==> src/rtl/fetch_sequencer.sv <==
`default_nettype none
// ============================================================================
// Module  : fetch_sequencer
// Brief   : 8-phase cycle generator, PC, circular return stack and two-word
//           instruction fetcher for a 4004-class core.
// Revision: 1.0 - initial release
// ============================================================================
module fetch_sequencer #(
  parameter int DATA_W      = 4,
  parameter int ADDR_W      = 3 * DATA_W,
  parameter int STACK_DEPTH = 3,
  parameter int SP_W        = 2
) (
  input  logic                  clk,
  input  logic                  rst,
  input  logic                  stall,
  input  logic [DATA_W-1:0]     romData,
  input  logic                  longInstr,
  input  logic                  pcLoad,
  input  logic                  push,
  input  logic                  pop,
  input  logic [ADDR_W-1:0]     pcNew,
  output logic [2:0]            cycle,
  output logic                  sync,
  output logic [DATA_W-1:0]     busNibble,
  output logic [ADDR_W-1:0]     pcAddr,
  output logic [DATA_W-1:0]     opr,
  output logic [DATA_W-1:0]     opa,
  output logic [2*DATA_W-1:0]   operand,
  output logic                  secondWord,
  output logic                  instrValid,
  output logic [SP_W-1:0]       sp,
  output logic                  overflow,
  output logic                  underflow
);

  localparam int CNT_W = $clog2(STACK_DEPTH + 1);
  localparam logic [CNT_W-1:0] c_FULL   = CNT_W'(STACK_DEPTH);
  localparam logic [SP_W-1:0]  c_SP_TOP = SP_W'(STACK_DEPTH - 1);

  typedef enum logic [2:0] {
    PH_A1 = 3'd0,
    PH_A2 = 3'd1,
    PH_A3 = 3'd2,
    PH_M1 = 3'd3,
    PH_M2 = 3'd4,
    PH_X1 = 3'd5,
    PH_X2 = 3'd6,
    PH_X3 = 3'd7
  } phase_t;

  phase_t              r_phase;
  phase_t              w_phaseNext;
  logic [ADDR_W-1:0]   r_pc;
  logic [ADDR_W-1:0]   w_pcNext;
  logic [ADDR_W-1:0]   w_pcInc;
  logic [SP_W-1:0]     r_sp;
  logic [SP_W-1:0]     w_spNext;
  logic [SP_W-1:0]     w_spInc;
  logic [SP_W-1:0]     w_spDec;
  logic [CNT_W-1:0]    r_count;
  logic [CNT_W-1:0]    w_countNext;
  logic                r_overflow;
  logic                w_overflowNext;
  logic                r_underflow;
  logic                w_underflowNext;
  logic                r_secondWord;
  logic                w_secondNext;
  logic                w_doPush;
  logic                w_x3End;
  logic                w_m1End;
  logic                w_m2End;
  logic [DATA_W-1:0]   r_opr;
  logic [DATA_W-1:0]   r_opa;
  logic [2*DATA_W-1:0] r_operand;
  logic [ADDR_W-1:0]   r_stack [STACK_DEPTH];

  assign w_x3End = (r_phase == PH_X3) && !stall;
  assign w_m1End = (r_phase == PH_M1) && !stall;
  assign w_m2End = (r_phase == PH_M2) && !stall;
  assign w_pcInc = r_pc + ADDR_W'(1);
  assign w_spInc = (r_sp == c_SP_TOP) ? '0 : r_sp + SP_W'(1);
  assign w_spDec = (r_sp == '0) ? c_SP_TOP : r_sp - SP_W'(1);

  // Phase sequencer: free-running 0..7 unless stalled
  always_comb begin
    w_phaseNext = r_phase;
    if (!stall) begin
      w_phaseNext = phase_t'(r_phase + 3'd1);
    end
  end

  // Control requests are only honoured at the X3 edge that closes an instruction
  always_comb begin
    w_secondNext    = r_secondWord;
    w_pcNext        = r_pc;
    w_spNext        = r_sp;
    w_countNext     = r_count;
    w_overflowNext  = r_overflow;
    w_underflowNext = r_underflow;
    w_doPush        = 1'b0;
    if (w_x3End) begin
      w_secondNext = longInstr & ~r_secondWord;
      if (w_secondNext) begin
        w_pcNext = w_pcInc;
      end else if (pop) begin
        w_spNext = w_spDec;
        w_pcNext = r_stack[w_spDec];
        if (r_count == '0) begin
          w_underflowNext = 1'b1;
        end else begin
          w_countNext = r_count - CNT_W'(1);
        end
      end else if (push) begin
        w_doPush = 1'b1;
        w_spNext = w_spInc;
        w_pcNext = pcNew;
        if (r_count == c_FULL) begin
          w_overflowNext = 1'b1;
        end else begin
          w_countNext = r_count + CNT_W'(1);
        end
      end else if (pcLoad) begin
        w_pcNext = pcNew;
      end else begin
        w_pcNext = w_pcInc;
      end
    end
  end

  always_ff @(posedge clk) begin
    if (rst) begin
      r_phase      <= PH_A1;
      r_pc         <= '0;
      r_sp         <= '0;
      r_count      <= '0;
      r_overflow   <= 1'b0;
      r_underflow  <= 1'b0;
      r_secondWord <= 1'b0;
      r_opr        <= '0;
      r_opa        <= '0;
      r_operand    <= '0;
    end else begin
      r_phase      <= w_phaseNext;
      r_pc         <= w_pcNext;
      r_sp         <= w_spNext;
      r_count      <= w_countNext;
      r_overflow   <= w_overflowNext;
      r_underflow  <= w_underflowNext;
      r_secondWord <= w_secondNext;
      if (w_m1End) begin
        if (r_secondWord) begin
          r_operand[2*DATA_W-1:DATA_W] <= romData;
        end else begin
          r_opr <= romData;
        end
      end
      if (w_m2End) begin
        if (r_secondWord) begin
          r_operand[DATA_W-1:0] <= romData;
        end else begin
          r_opa <= romData;
        end
      end
    end
  end

  // Return address is the PC of the following instruction
  always_ff @(posedge clk) begin
    if (rst) begin
      for (int i = 0; i < STACK_DEPTH; i++) begin
        r_stack[i] <= '0;
      end
    end else if (w_doPush) begin
      r_stack[r_sp] <= w_pcInc;
    end
  end

  always_comb begin
    busNibble = '0;
    case (r_phase)
      PH_A1:   busNibble = r_pc[DATA_W-1:0];
      PH_A2:   busNibble = r_pc[2*DATA_W-1:DATA_W];
      PH_A3:   busNibble = r_pc[3*DATA_W-1:2*DATA_W];
      default: busNibble = '0;
    endcase
  end

  assign cycle      = r_phase;
  assign sync       = (r_phase == PH_A1);
  assign pcAddr     = r_pc;
  assign opr        = r_opr;
  assign opa        = r_opa;
  assign operand    = r_operand;
  assign secondWord = r_secondWord;
  assign sp         = r_sp;
  assign overflow   = r_overflow;
  assign underflow  = r_underflow;
  // Gated so the pulse stays single-cycle under stall and is suppressed by reset
  assign instrValid = (r_phase == PH_X1) && !stall && !rst &&
                      (r_secondWord || !longInstr);

endmodule
`default_nettype wire

==> config.mk <==
export PLATFORM = asap7
export DESIGN_NAME = fetch_sequencer
export DESIGN_NICKNAME = d
export VERILOG_FILES = /design/src/rtl/fetch_sequencer.sv
export SDC_FILE = /design/constraint.sdc
export NUM_CORES = 1
export LEC_CHECK = 0
export BUFFER_PORTS_ARGS = -buffer_cell BUFx3_ASAP7_75t_R
export CORE_ASPECT_RATIO = 1.4
export CORE_MARGIN = 2.5
export CORE_UTILIZATION = 58
export CORNER = WC
export CTS_BUF_LIST = BUFx16f_ASAP7_75t_R
export CTS_CLUSTER_DIAMETER = 8
export DETAILED_ROUTE_END_ITERATION = 12
export PLACE_DENSITY = 0.81
export SETUP_SLACK_MARGIN = 30.0
export SYNTH_ARGS = -nofsm -noshare
export SYNTH_HDL_FRONTEND = slang
export SYNTH_SLANG_ARGS = --single-unit
==> constraint.sdc <==
# times in ps, capacitances in fF
create_clock -name clk -period 620 [get_ports clk]
set_clock_uncertainty 10 [all_clocks]
set_input_delay 62 -clock clk [delete_from_list [all_inputs] [get_ports clk]]
set_output_delay 62 -clock clk [all_outputs]
set_load 10 [all_outputs]
==> results of run 1 <==
==> tightest hold or removal path: stages <==
cell	delay, ps
BUFx3	26
OAI21x1	14
AND3x1	25
==> metal layers <==
| layer | global-route usage [%] | vias to the layer above | share of wire (%) |
|---|---|---|---|
| M7 | 0 | - | 0 |
| M6 | 0 | 0 | 0 |
| M5 | 2.44 | 0 | 4.8 |
| M4 | 2.19 | 42 | 8.2 |
| M3 | 12.7 | 180 | 49 |
| M2 | 13.3 | 2226 | 38 |
| M1 | - | 1593 | - |
==> power by group through the flow <==
stage | sequential [mW] | clock [mW] | combinational [mW]
3_5_place_dp | 0.116 | 0 | 0.0204
3_3_place_gp | 0.116 | 0 | 0.0204
2_1_floorplan | 0.116 | 0 | 0.0152
6_report | 0.114 | 0.136 | 0.0204
5_1_grt | 0.114 | 0.141 | 0.0213
4_1_cts | 0.114 | 0.136 | 0.0205
==> per-stage QoR <==
| stage | instances | hold WS (ps) | setup WS (ps) | util (%) |
|---|---|---|---|---|
| after floorplan | 452 | 66.3 | 120 | - |
| after global placement | 549 | 68.6 | 132 | 63.3 |
| after detailed placement | 549 | 70.6 | 127 | 63.3 |
| after CTS | 564 | 32.6 | 126 | 66.9 |
| after global routing | 564 | 35.4 | 112 | 66.9 |
| final | 564 | 34.3 | 124 | 66.9 |
==> logic make-up after synthesis <==
group,Yosys count,share of synthesized area [%]
compound gates,161,32.4
xor+xnor,11,3.01
buf+inv,110,12.9
flops,74,36.8
simple gates,96,14.8
==> synthesized netlist by cell type <==
| library cell | n | area share, % |
|---|---|---|
| AO221x1 | 9 | 2.2 |
| AOI22x1 | 1 | 0.25 |
| AND3x1 | 9 | 1.3 |
| AO222x2 | 5 | 1.5 |
| OA211x2 | 35 | 7.0 |
| BUFx12f | 3 | 1.3 |
| AO21x1 | 17 | 2.5 |
| AND4x1 | 2 | 0.35 |
| AND2x2 | 12 | 1.8 |
| AOI221x1 | 8 | 2.8 |
| OR4x1 | 13 | 2.3 |
| DFFHQNx1 | 74 | 37 |
| NAND2x1 | 39 | 5.8 |
| AOI211x1 | 1 | 0.30 |
| OA21x2 | 42 | 7.3 |
| OAI21x1 | 41 | 8.2 |
| NOR3x1 | 1 | 0.27 |
| INVx1 | 47 | 3.5 |
| OR3x1 | 14 | 2.1 |
| BUFx2 | 51 | 6.3 |
| AOI21x1 | 2 | 0.40 |
| NOR2x1 | 6 | 0.90 |
| BUFx6f | 4 | 0.99 |
| BUFx3 | 5 | 0.75 |
| XNOR2x2 | 8 | 2.2 |
| XOR2x2 | 3 | 0.82 |
==> registers in the layout (all words and copies together), names as in the netlist <==
register and cells:
sp 2, overflow 1, r_stack 36, opr 4, underflow 1, r_count 2
operand 8, pcAddr 12, secondWord 1, cycle 3, opa 4
==> layout make-up <==
| cell class | count | share of cell area, % |
|---|---|---|
| inverters | 47 | 3.14 |
| clock inverters | 5 | 0.512 |
| flip-flops and latches | 74 | 33.0 |
| well taps | 86 | 3.83 |
| repair buffers | 74 | 9.66 |
| clock buffers | 10 | 4.90 |
| multi-input cells | 268 | 45.0 |
==> how the worst max path moves through the flow <==
stage,from,end,slack [ps],cells past startpoint
2_1_floorplan,cycle[1],r_stack[2][1],120,9
3_5_place_dp,stall,r_stack[0][5],127,7
6_report,secondWord,r_stack[0][5],124,6
3_3_place_gp,stall,r_stack[0][5],132,7
4_1_cts,secondWord,r_stack[0][5],126,6
5_1_grt,secondWord,r_stack[0][5],112,6
==> placed cells by master, fill, tap and decap left out, drive strengths merged <==
| master | synthesis | routed |
|---|---|---|
| OA211 | 35 | 35 |
| AND3 | 9 | 9 |
| BUF | 63 | 84 |
| NOR2 | 6 | 6 |
| XOR2 | 3 | 3 |
| INV | 47 | 52 |
| AO21 | 17 | 17 |
| AOI22 | 1 | 1 |
| NAND2 | 39 | 39 |
| AO221 | 9 | 9 |
| AOI21 | 2 | 2 |
| AOI221 | 8 | 8 |
| OR4 | 13 | 13 |
| AO222 | 5 | 5 |
| AOI211 | 1 | 1 |
| XNOR2 | 8 | 8 |
| AND2 | 12 | 12 |
| OAI21 | 41 | 41 |
| NOR3 | 1 | 1 |
| OA21 | 42 | 42 |
| OR3 | 14 | 14 |
| DFFHQN | 74 | 74 |
| AND4 | 2 | 2 |
==> results.toml, run 1 <==
[status]
status = "finished, final reports clean"

[floorplanning]
die_h_um = 16.9
core_area_um2 = 97.8
io_pins = 65
die-area_um2 = 228
start_util_pct = 59.9
rows = 43
die_x_um = 13.5

[sta]
slew_viol_final = 0
rsz0062_at_grt = "no"
finalCriticalPeriod_ps = 496
period_share_pct = 80.1
tns_ps = 0
hold_viol = 0
fmax_mhz = 2010
setup_viol = 0
slew_headroom_pct = 12.8
tightestPinTransition_ps = 279

[power_and_ir_drop]
pwr-share-comb_pct = 7.6
intPower_mw = 0.209
p_sw_share_pct = 22.3
p_total_mw = 0.270
powerDensity_mw_per_mm2 = 4120
p_leak_nw = 1030
p_sw_mw = 0.0601
pwr-share-clk_pct = 50.3
pwr-share-seq_pct = 42.1
vdd_drop_max_uv = 2040

[worst_hold_path]
hp-start = "stall"
hold_path_class = "primary input to register"
holdPathStages = 3
hold_path_end = "cycle[1]"

[global_route]
grt-ovfl-total = 0
first_global_vias = 3732
grt_pass1_wl_mm = 1.85
grt_use_total_pct = 6.31
grt_max_degree = 33

[cts]
insertion_delay_ps = 66
postCtsHoldBufs = 0
clk_path_buf_depth = 2
postCtsSetupBuffers = 0
numCtsBuffers = 9
cts_max_level = 3
cts_tree = "done"
clkSinkCount = 74
clock-root-buffer = "BUFx16f"
path_clk_slew_ps = 16
ctsResizeCount = 0

[critical_path]
crit_top_cell = "OR4x1"
path_buf_inv = 1
cp_data_arrival_time_ps = 530
crit_type = "register to register"
rr_endpoint = "r_stack[0][5]"
max_stage_delay_ps = 99
start_kind = "register"
critPathSlowestCell = "DFFHQNx1"
path_cells = "AND2x2, OR4x1, OR4x1, BUFx2, OAI21x1, OA21x2"
cp_top_family = "simple AND/OR/NAND/NOR gates"
rrSetupSlack_ps = 124
worst-r2r-cell-count = 6
crit_required_ps = 654
cp_max_fo = 24
worstSetupEndpointType = "register"
reg2reg_from = "secondWord"

[detailed_routing]
wl_per_cell_um = 2.11
ant_nets = 0
route.m3.wl_um = 584
vias_per_cell = 7.16
wl_m4_um = 98
dr_total_vias = 4041
post-route-drc-count = 0
drt-m2-wl_um = 447
totalWireLength_mm = 1.19
dr.pass1.iters = 4
drt-initial-drc-count = 69

[cells_and_area]
multi_input_area_um2 = 29.5
fill_cells = 491
drive_gt1_share_pct = 40.6
regArea_um2 = 21.6
nets = 497
antenna_cells = 0
postLayoutCellArea_um2 = 65.5
syn_to_final_growth_pct = 11.7

[synth]
ys_seq_area_share_pct = 36.8
ys_seq_elements = 74
synth_nets = 475
synthesis.instances = 452
postSynthAreaPerCell_um2 = 0.130
syn_area_um2 = 58.6
synth_cell_types = 26
yosysWarnings = 1

[place]
placed_area_um2 = 61.9
portBuffers = 64
place_congestion = 0.541
hpwl_um = 897

[flow_run]
max_cap_violations = 0
No activity file was read; power rests on OpenSTA's default activity.
==> run 2, diff against run 1 <==
Settings changed: ABC_AREA from default to 1.
Clock period 620 ps to 500 ps, I/O delays scaled along.
==> run 2 against run 1 <==
Against the previous run: clock-buffer cell count up 1; core utilization up 3.5 points; critical path type is now register to primary output; register-to-register slack worse by 73 ps; largest power group unchanged; total power up 26%.
==> results.toml, run 2 <==
[sta]
rsz0062_at_grt = "no"
slew_viol_final = 0
tightestPinTransition_ps = 204
hold_viol = 0
setup_slack_ps = 43.4
setup_viol = 0
period_share_pct = 91.3
finalCriticalPeriod_ps = 457
slew_headroom_pct = 36.3
fmax_mhz = 2190
tns_ps = 0

[power_and_ir_drop]
pwr-share-seq_pct = 41.6
p_sw_mw = 0.0723
p_leak_nw = 982
powerDensity_mw_per_mm2 = 4890
pwr-share-clk_pct = 52.4
p_total_mw = 0.339
p_sw_share_pct = 21.3
vdd_drop_max_uv = 2470
intPower_mw = 0.266
pwr-share-comb_pct = 6.0

[cts]
ctsResizeCount = 0
clock-root-buffer = "BUFx16f"
path_clk_slew_ps = 17
postCtsSetupBuffers = 0
insertion_delay_ps = 66
postCtsHoldBufs = 0
cts_tree = "done"
clk_path_buf_depth = 2
numCtsBuffers = 9
cts_max_level = 3
clkSinkCount = 74

[critical_path]
reg2reg_from = "cycle[0]"
rrSetupSlack_ps = 51
rr_endpoint = "r_stack[1][10]"
critPathSlowestCell = "DFFHQNx1"
worst-r2r-cell-count = 6
cp_data_arrival_time_ps = 397
path_cells = "INVx1, NOR2x1, AND3x1, AO221x1, BUFx3"
crit_type = "register to primary output"
max_stage_delay_ps = 114
crit_required_ps = 440
cp_max_fo = 6
worstSetupEndpointType = "primary output"
start_kind = "register"

[worst_hold_path]
hp-start = "pcNew[0]"
hold_path_end = "pcAddr[0]"
holdPathStages = 3
hold_path_class = "primary input to register"

[detailed_routing]
dr_total_vias = 4103
post-route-drc-count = 0
route.m3.wl_um = 613
ant_nets = 0
drt-initial-drc-count = 85
totalWireLength_mm = 1.21
dr.pass1.iters = 3
vias_per_cell = 6.63
wl_per_cell_um = 1.95
drt-m2-wl_um = 447
wl_m4_um = 96

[synth]
ys_seq_area_share_pct = 36.3
synthSimpleGateAreaFrac_pct = 20.4
async_flop_share_pct = 0
syn_area_um2 = 59.4
synthAdderAreaFrac_pct = 0
synth_top_area_cell = "DFFHQNx1"
synth_common_cells = "78 x INVx1, 74 x DFFHQNx1, 52 x NAND2x1"
synth_top_area_share_pct = 36.3
synth_comb_area_leader = "compound AO/OA/AOI/OAI gates"
ys.flop_type = "DFFHQNx1"
yosysWarnings = 1
ys_seq_elements = 74
synth_compound_area_share_pct = 32.0
synth_cell_types = 31
synthTopCellsByArea = "DFFHQNx1 36%, OAI21x1 8.1%, AOI21x1 7.9%"
synth_nets = 494
synth_most_common_cell = "INVx1"
synth_xor_area_share_pct = 0.810
postSynthAreaPerCell_um2 = 0.126
synthesis.instances = 471

[global_route]
first_global_vias = 3880
grt-ovfl-total = 0
grt_use_total_pct = 6.60
grt_pass1_wl_mm = 1.95
grt_max_degree = 21

[cells_and_area]
largest_reg_flops = 36
largest_register = "r_stack"
antenna_cells = 0
multi_input_area_um2 = 31.6
regArea_um2 = 21.6
syn_to_final_growth_pct = 16.7
final_common_cell = "INVx1"
fill_cells = 521
nets = 552
drive_gt1_share_pct = 24.2
final_cell_mix = "79 x INVx1, 74 x DFFHQNx1, 64 x BUFx3, 52 x NAND2x1, 41 x OAI21x1"

[place]
hpwl_um = 992
portBuffers = 64
place_congestion = 0.563
place_ws_ps = 54.8

[floorplanning]
die-area_um2 = 230
die_x_um = 13.6
rows = 43
core_area_um2 = 98.4
die_h_um = 17.0
io_pins = 65
start_util_pct = 60.3

[flow_run]
max_cap_violations = 0

[status]
status = "finished, final reports clean"
[run 2: cell count changes in the layout (fill, tap and decap cells not counted), sizes merged, moves of 8 or more]
cell,previous run,this run
OR4,13,0
NAND2,39,58
OAI22,0,9
NOR2,6,31
OA21,42,18
AO21,17,29
OR3,14,5
AOI22,1,12
XNOR2,8,0
OA211,35,0
AOI21,2,40
INV,52,87
[run 2: power by group through the flow]
stage	Sequential [mW]	Combinational, mW	Clock (mW)
final	0.141	0.0203	0.178
after global routing	0.141	0.0212	0.184
after CTS	0.141	0.0205	0.179
after detailed placement	0.145	0.0204	0
after global placement	0.145	0.0204	0
after floorplan	0.144	0.0155	0
[run 2: cells by family after synthesis]
| family | Yosys count |
|---|---|
| compound gates | 162 |
| simple gates | 126 |
| buf+inv | 106 |
| xor+xnor | 3 |
| flops | 74 |
[run 2: critical path, delay by kind of cell (launching register included)]
kind                   cells  cell delay [ps]
flip-flops                 1              114
AND/OR/NAND/NOR            2               77
AO/OA/AOI/OAI              1               46
buffers and inverters      2               91
[run 2: through the flow]
step	hold WS, ps	util, %	instance area (um^2)	cells
after global routing	13.1	70.4	69.3	619
after global placement	66.5	66.6	65.6	604
final	13.0	70.4	69.3	619
after detailed placement	67.5	66.6	65.6	604
after CTS	13.4	70.4	69.3	619
after floorplan	52.2	-	59.4	471
[run 2: worst max path at each step]
stage | start | end | slack [ps] | depth (start not counted)
2_1_floorplan | cycle[1] | busNibble[2] | 51 | 5
3_3_place_gp | cycle[0] | r_stack[0][1] | 60 | 6
3_5_place_dp | cycle[0] | r_stack[0][1] | 55 | 6
4_1_cts | cycle[1] | busNibble[0] | 45 | 5
5_1_grt | cycle[1] | busNibble[0] | 32 | 5
6_report | cycle[1] | busNibble[0] | 43 | 5
[run 2: cell type report]
cell class	instances	share of cell area, %
Timing Repair Buffer	70	8.81
Inverter	83	5.38
Tap cell	86	3.62
Clock buffer	11	5.09
Clock inverter	4	0.357
Sequential cell	74	31.1
Multi-Input combinational cell	291	45.6
[run 2: layer usage]
metal / global-route usage (%) / up-vias
M5: 2.46 / 4
M1: - / 1656
M7: 0 / -
M2: 13.7 / 2232
M3: 13.8 / 169
M6: 0 / 0
M4: 1.97 / 42
==> run 3, diff against run 2 <==
Settings changed: BUFFER_PORTS_ARGS -buffer_cell BUFx3_ASAP7_75t_R to default, CORE_UTILIZATION 58 to 63, DONT_BUFFER_PORTS from default to 1, PLACE_DENSITY 0.81 to 0.8, TNS_END_PERCENT from default to 5.
==> run 3 against run 2 <==
Against the previous run: non-clock buffer count down 33; first-iteration DRC count is 15% lower; clock-buffer cell count is 1 lower; total power is 3.9% lower; combinational power decreased by 19%; sequential share of layout area rose by 1.6 points; sequential power about the same; critical path depth is the same; wire length is 1.2% higher.
==> results.toml, run 3 (same netlist as run 2, synthesis figures left out) <==
[status]
status = "finished, final reports clean"

[global_route]
grt_use_total_pct = 6.76
grt_pass1_wl_mm = 1.89
first_global_vias = 3651
busiest_layer = "M3"
grt-ovfl-total = 0
grt_max_degree = 32
grt_use_m4_pct = 2.76
grt_util_m2_pct = 13.1
use_m3_pct = 14.2

[detailed_routing]
totalWireLength_mm = 1.22
dr_total_vias = 3949
dr.pass1.iters = 4
drt-initial-drc-count = 72
ant_nets = 0
post-route-drc-count = 0
vias_per_cell = 6.77
wl_per_cell_um = 2.10

[critical_path]
crit_type = "register to primary output"
rrSetupSlack_ps = 71
rr_endpoint = "r_stack[2][1]"
reg2reg_from = "sp[0]"
worst-r2r-cell-count = 6
crit_required_ps = 440
cp_data_arrival_time_ps = 393
worstSetupEndpointType = "primary output"
start_kind = "register"
startpoint = "cycle[1]"
crit_end = "busNibble[1]"
cp_max_fo = 6

[floorplanning]
die_h_um = 16.5
die-area_um2 = 218
die_x_um = 13.2
rows = 41
io_pins = 65
core_area_um2 = 90.3
start_util_pct = 65.8

[cells_and_area]
fill_cells = 442
nets = 519
final_cells = 583
antenna_cells = 0
final_common_cell = "INVx1"
syn_to_final_growth_pct = 11.0
largest_reg_flops = 36
largest_register = "r_stack"
final_cell_mix = "80 x INVx1, 74 x DFFHQNx1, 52 x NAND2x1, 41 x OAI21x1, 40 x AOI21x1"
drive_gt1_share_pct = 19.2

[cts]
clk_path_buf_depth = 2
path_clk_slew_ps = 15
cts_tree = "done"
clkSinkCount = 74
cts_max_level = 3
numCtsBuffers = 9
insertion_delay_ps = 66
clock-root-buffer = "BUFx16f"

[power_and_ir_drop]
intPower_mw = 0.254
powerDensity_mw_per_mm2 = 4950
pwr-share-seq_pct = 43.3
p_total_mw = 0.326
pwr-share-clk_pct = 51.7
p_leak_nw = 883
p_sw_mw = 0.0712
pwr-share-comb_pct = 5.0
p_sw_share_pct = 21.8
vdd_drop_max_uv = 2180

[sta]
rsz0062_at_grt = "no"
slew_viol_final = 0
period_share_pct = 90.7
finalCriticalPeriod_ps = 453
tns_ps = 0
fmax_mhz = 2210
hold_viol = 0
setup_viol = 0
slew_headroom_pct = 26.1
tightestPinTransition_ps = 236

[flow_run]
max_cap_violations = 0

[worst_hold_path]
hp-start = "pcNew[3]"
hold_path_class = "primary input to register"
holdPathStages = 3

[place]
hpwl_um = 975
place_congestion = 0.563
portBuffers = 0
dp_cells = 558
[run 3: changes by cell type in the layout (fill, tap and decap cells not counted)]
cell,previous run,this run
BUFx16f,11,10
BUFx2,5,31
BUFx3,64,2
BUFx6f,1,4
INVx1,79,80
INVx5,0,1
[run 3: layout make-up]
class	instances	area (um^2)	share of cell area, %
Inverter	83	3.75	5.68
Timing Repair Buffer	37	3.02	4.58
Tap cell	82	2.39	3.63
Sequential cell	74	21.6	32.7
Clock buffer	10	3.21	4.86
Multi-Input combinational cell	291	31.6	48.0
Clock inverter	6	0.379	0.575
[run 3: critical path: stages (launching register included)]
cell and delay, ps:
DFFHQNx1 116, INVx1 45, NOR2x1 41, AND3x1 36, AO221x1 50, BUFx6f 37
[run 3: what timing repair did]
action	CTS	global route
resized for setup	1	0
setup endpoints to repair	9	9
cloned	0	0
hold buffers	8	0
setup buffers	0	1
endpoints found under the hold margin	32	0
[run 3: worst min path at each step]
stage,slack (ps),to
6_report,7,pcAddr[3]
5_1_grt,7,pcAddr[3]
4_1_cts,7,pcAddr[3]
3_5_place_dp,38,opa[2]
3_3_place_gp,38,opa[0]
2_1_floorplan,52,opa[0]
[run 3: power groups by stage]
stage	clock, mW	sequential (mW)	combinational, mW
2_1_floorplan	0	0.144	0.0155
3_3_place_gp	0	0.145	0.0140
3_5_place_dp	0	0.145	0.0141
4_1_cts	0.169	0.141	0.0166
5_1_grt	0.174	0.141	0.0171
6_report	0.169	0.141	0.0164
[run 3: per-stage QoR]
stage | setup slack (ps) | instance area, um^2 | hold slack [ps] | utilization, %
floorplan | 50.8 | 59.4 | 52.2 | -
global placement | 38.6 | 61.7 | 38.3 | 68.4
detailed placement | 29.3 | 61.7 | 38.3 | 68.4
CTS | 38.1 | 65.9 | 7.30 | 73.0
global route | 35.0 | 66.0 | 6.63 | 73.1
finish | 46.7 | 66.0 | 7.47 | 73.1
[run 3: per-layer routing]
metal,vias up,wire length (um)
M7,-,0
M6,0,0
M5,0,63
M4,41,125
M3,203,599
M2,2114,436
M1,1591,-
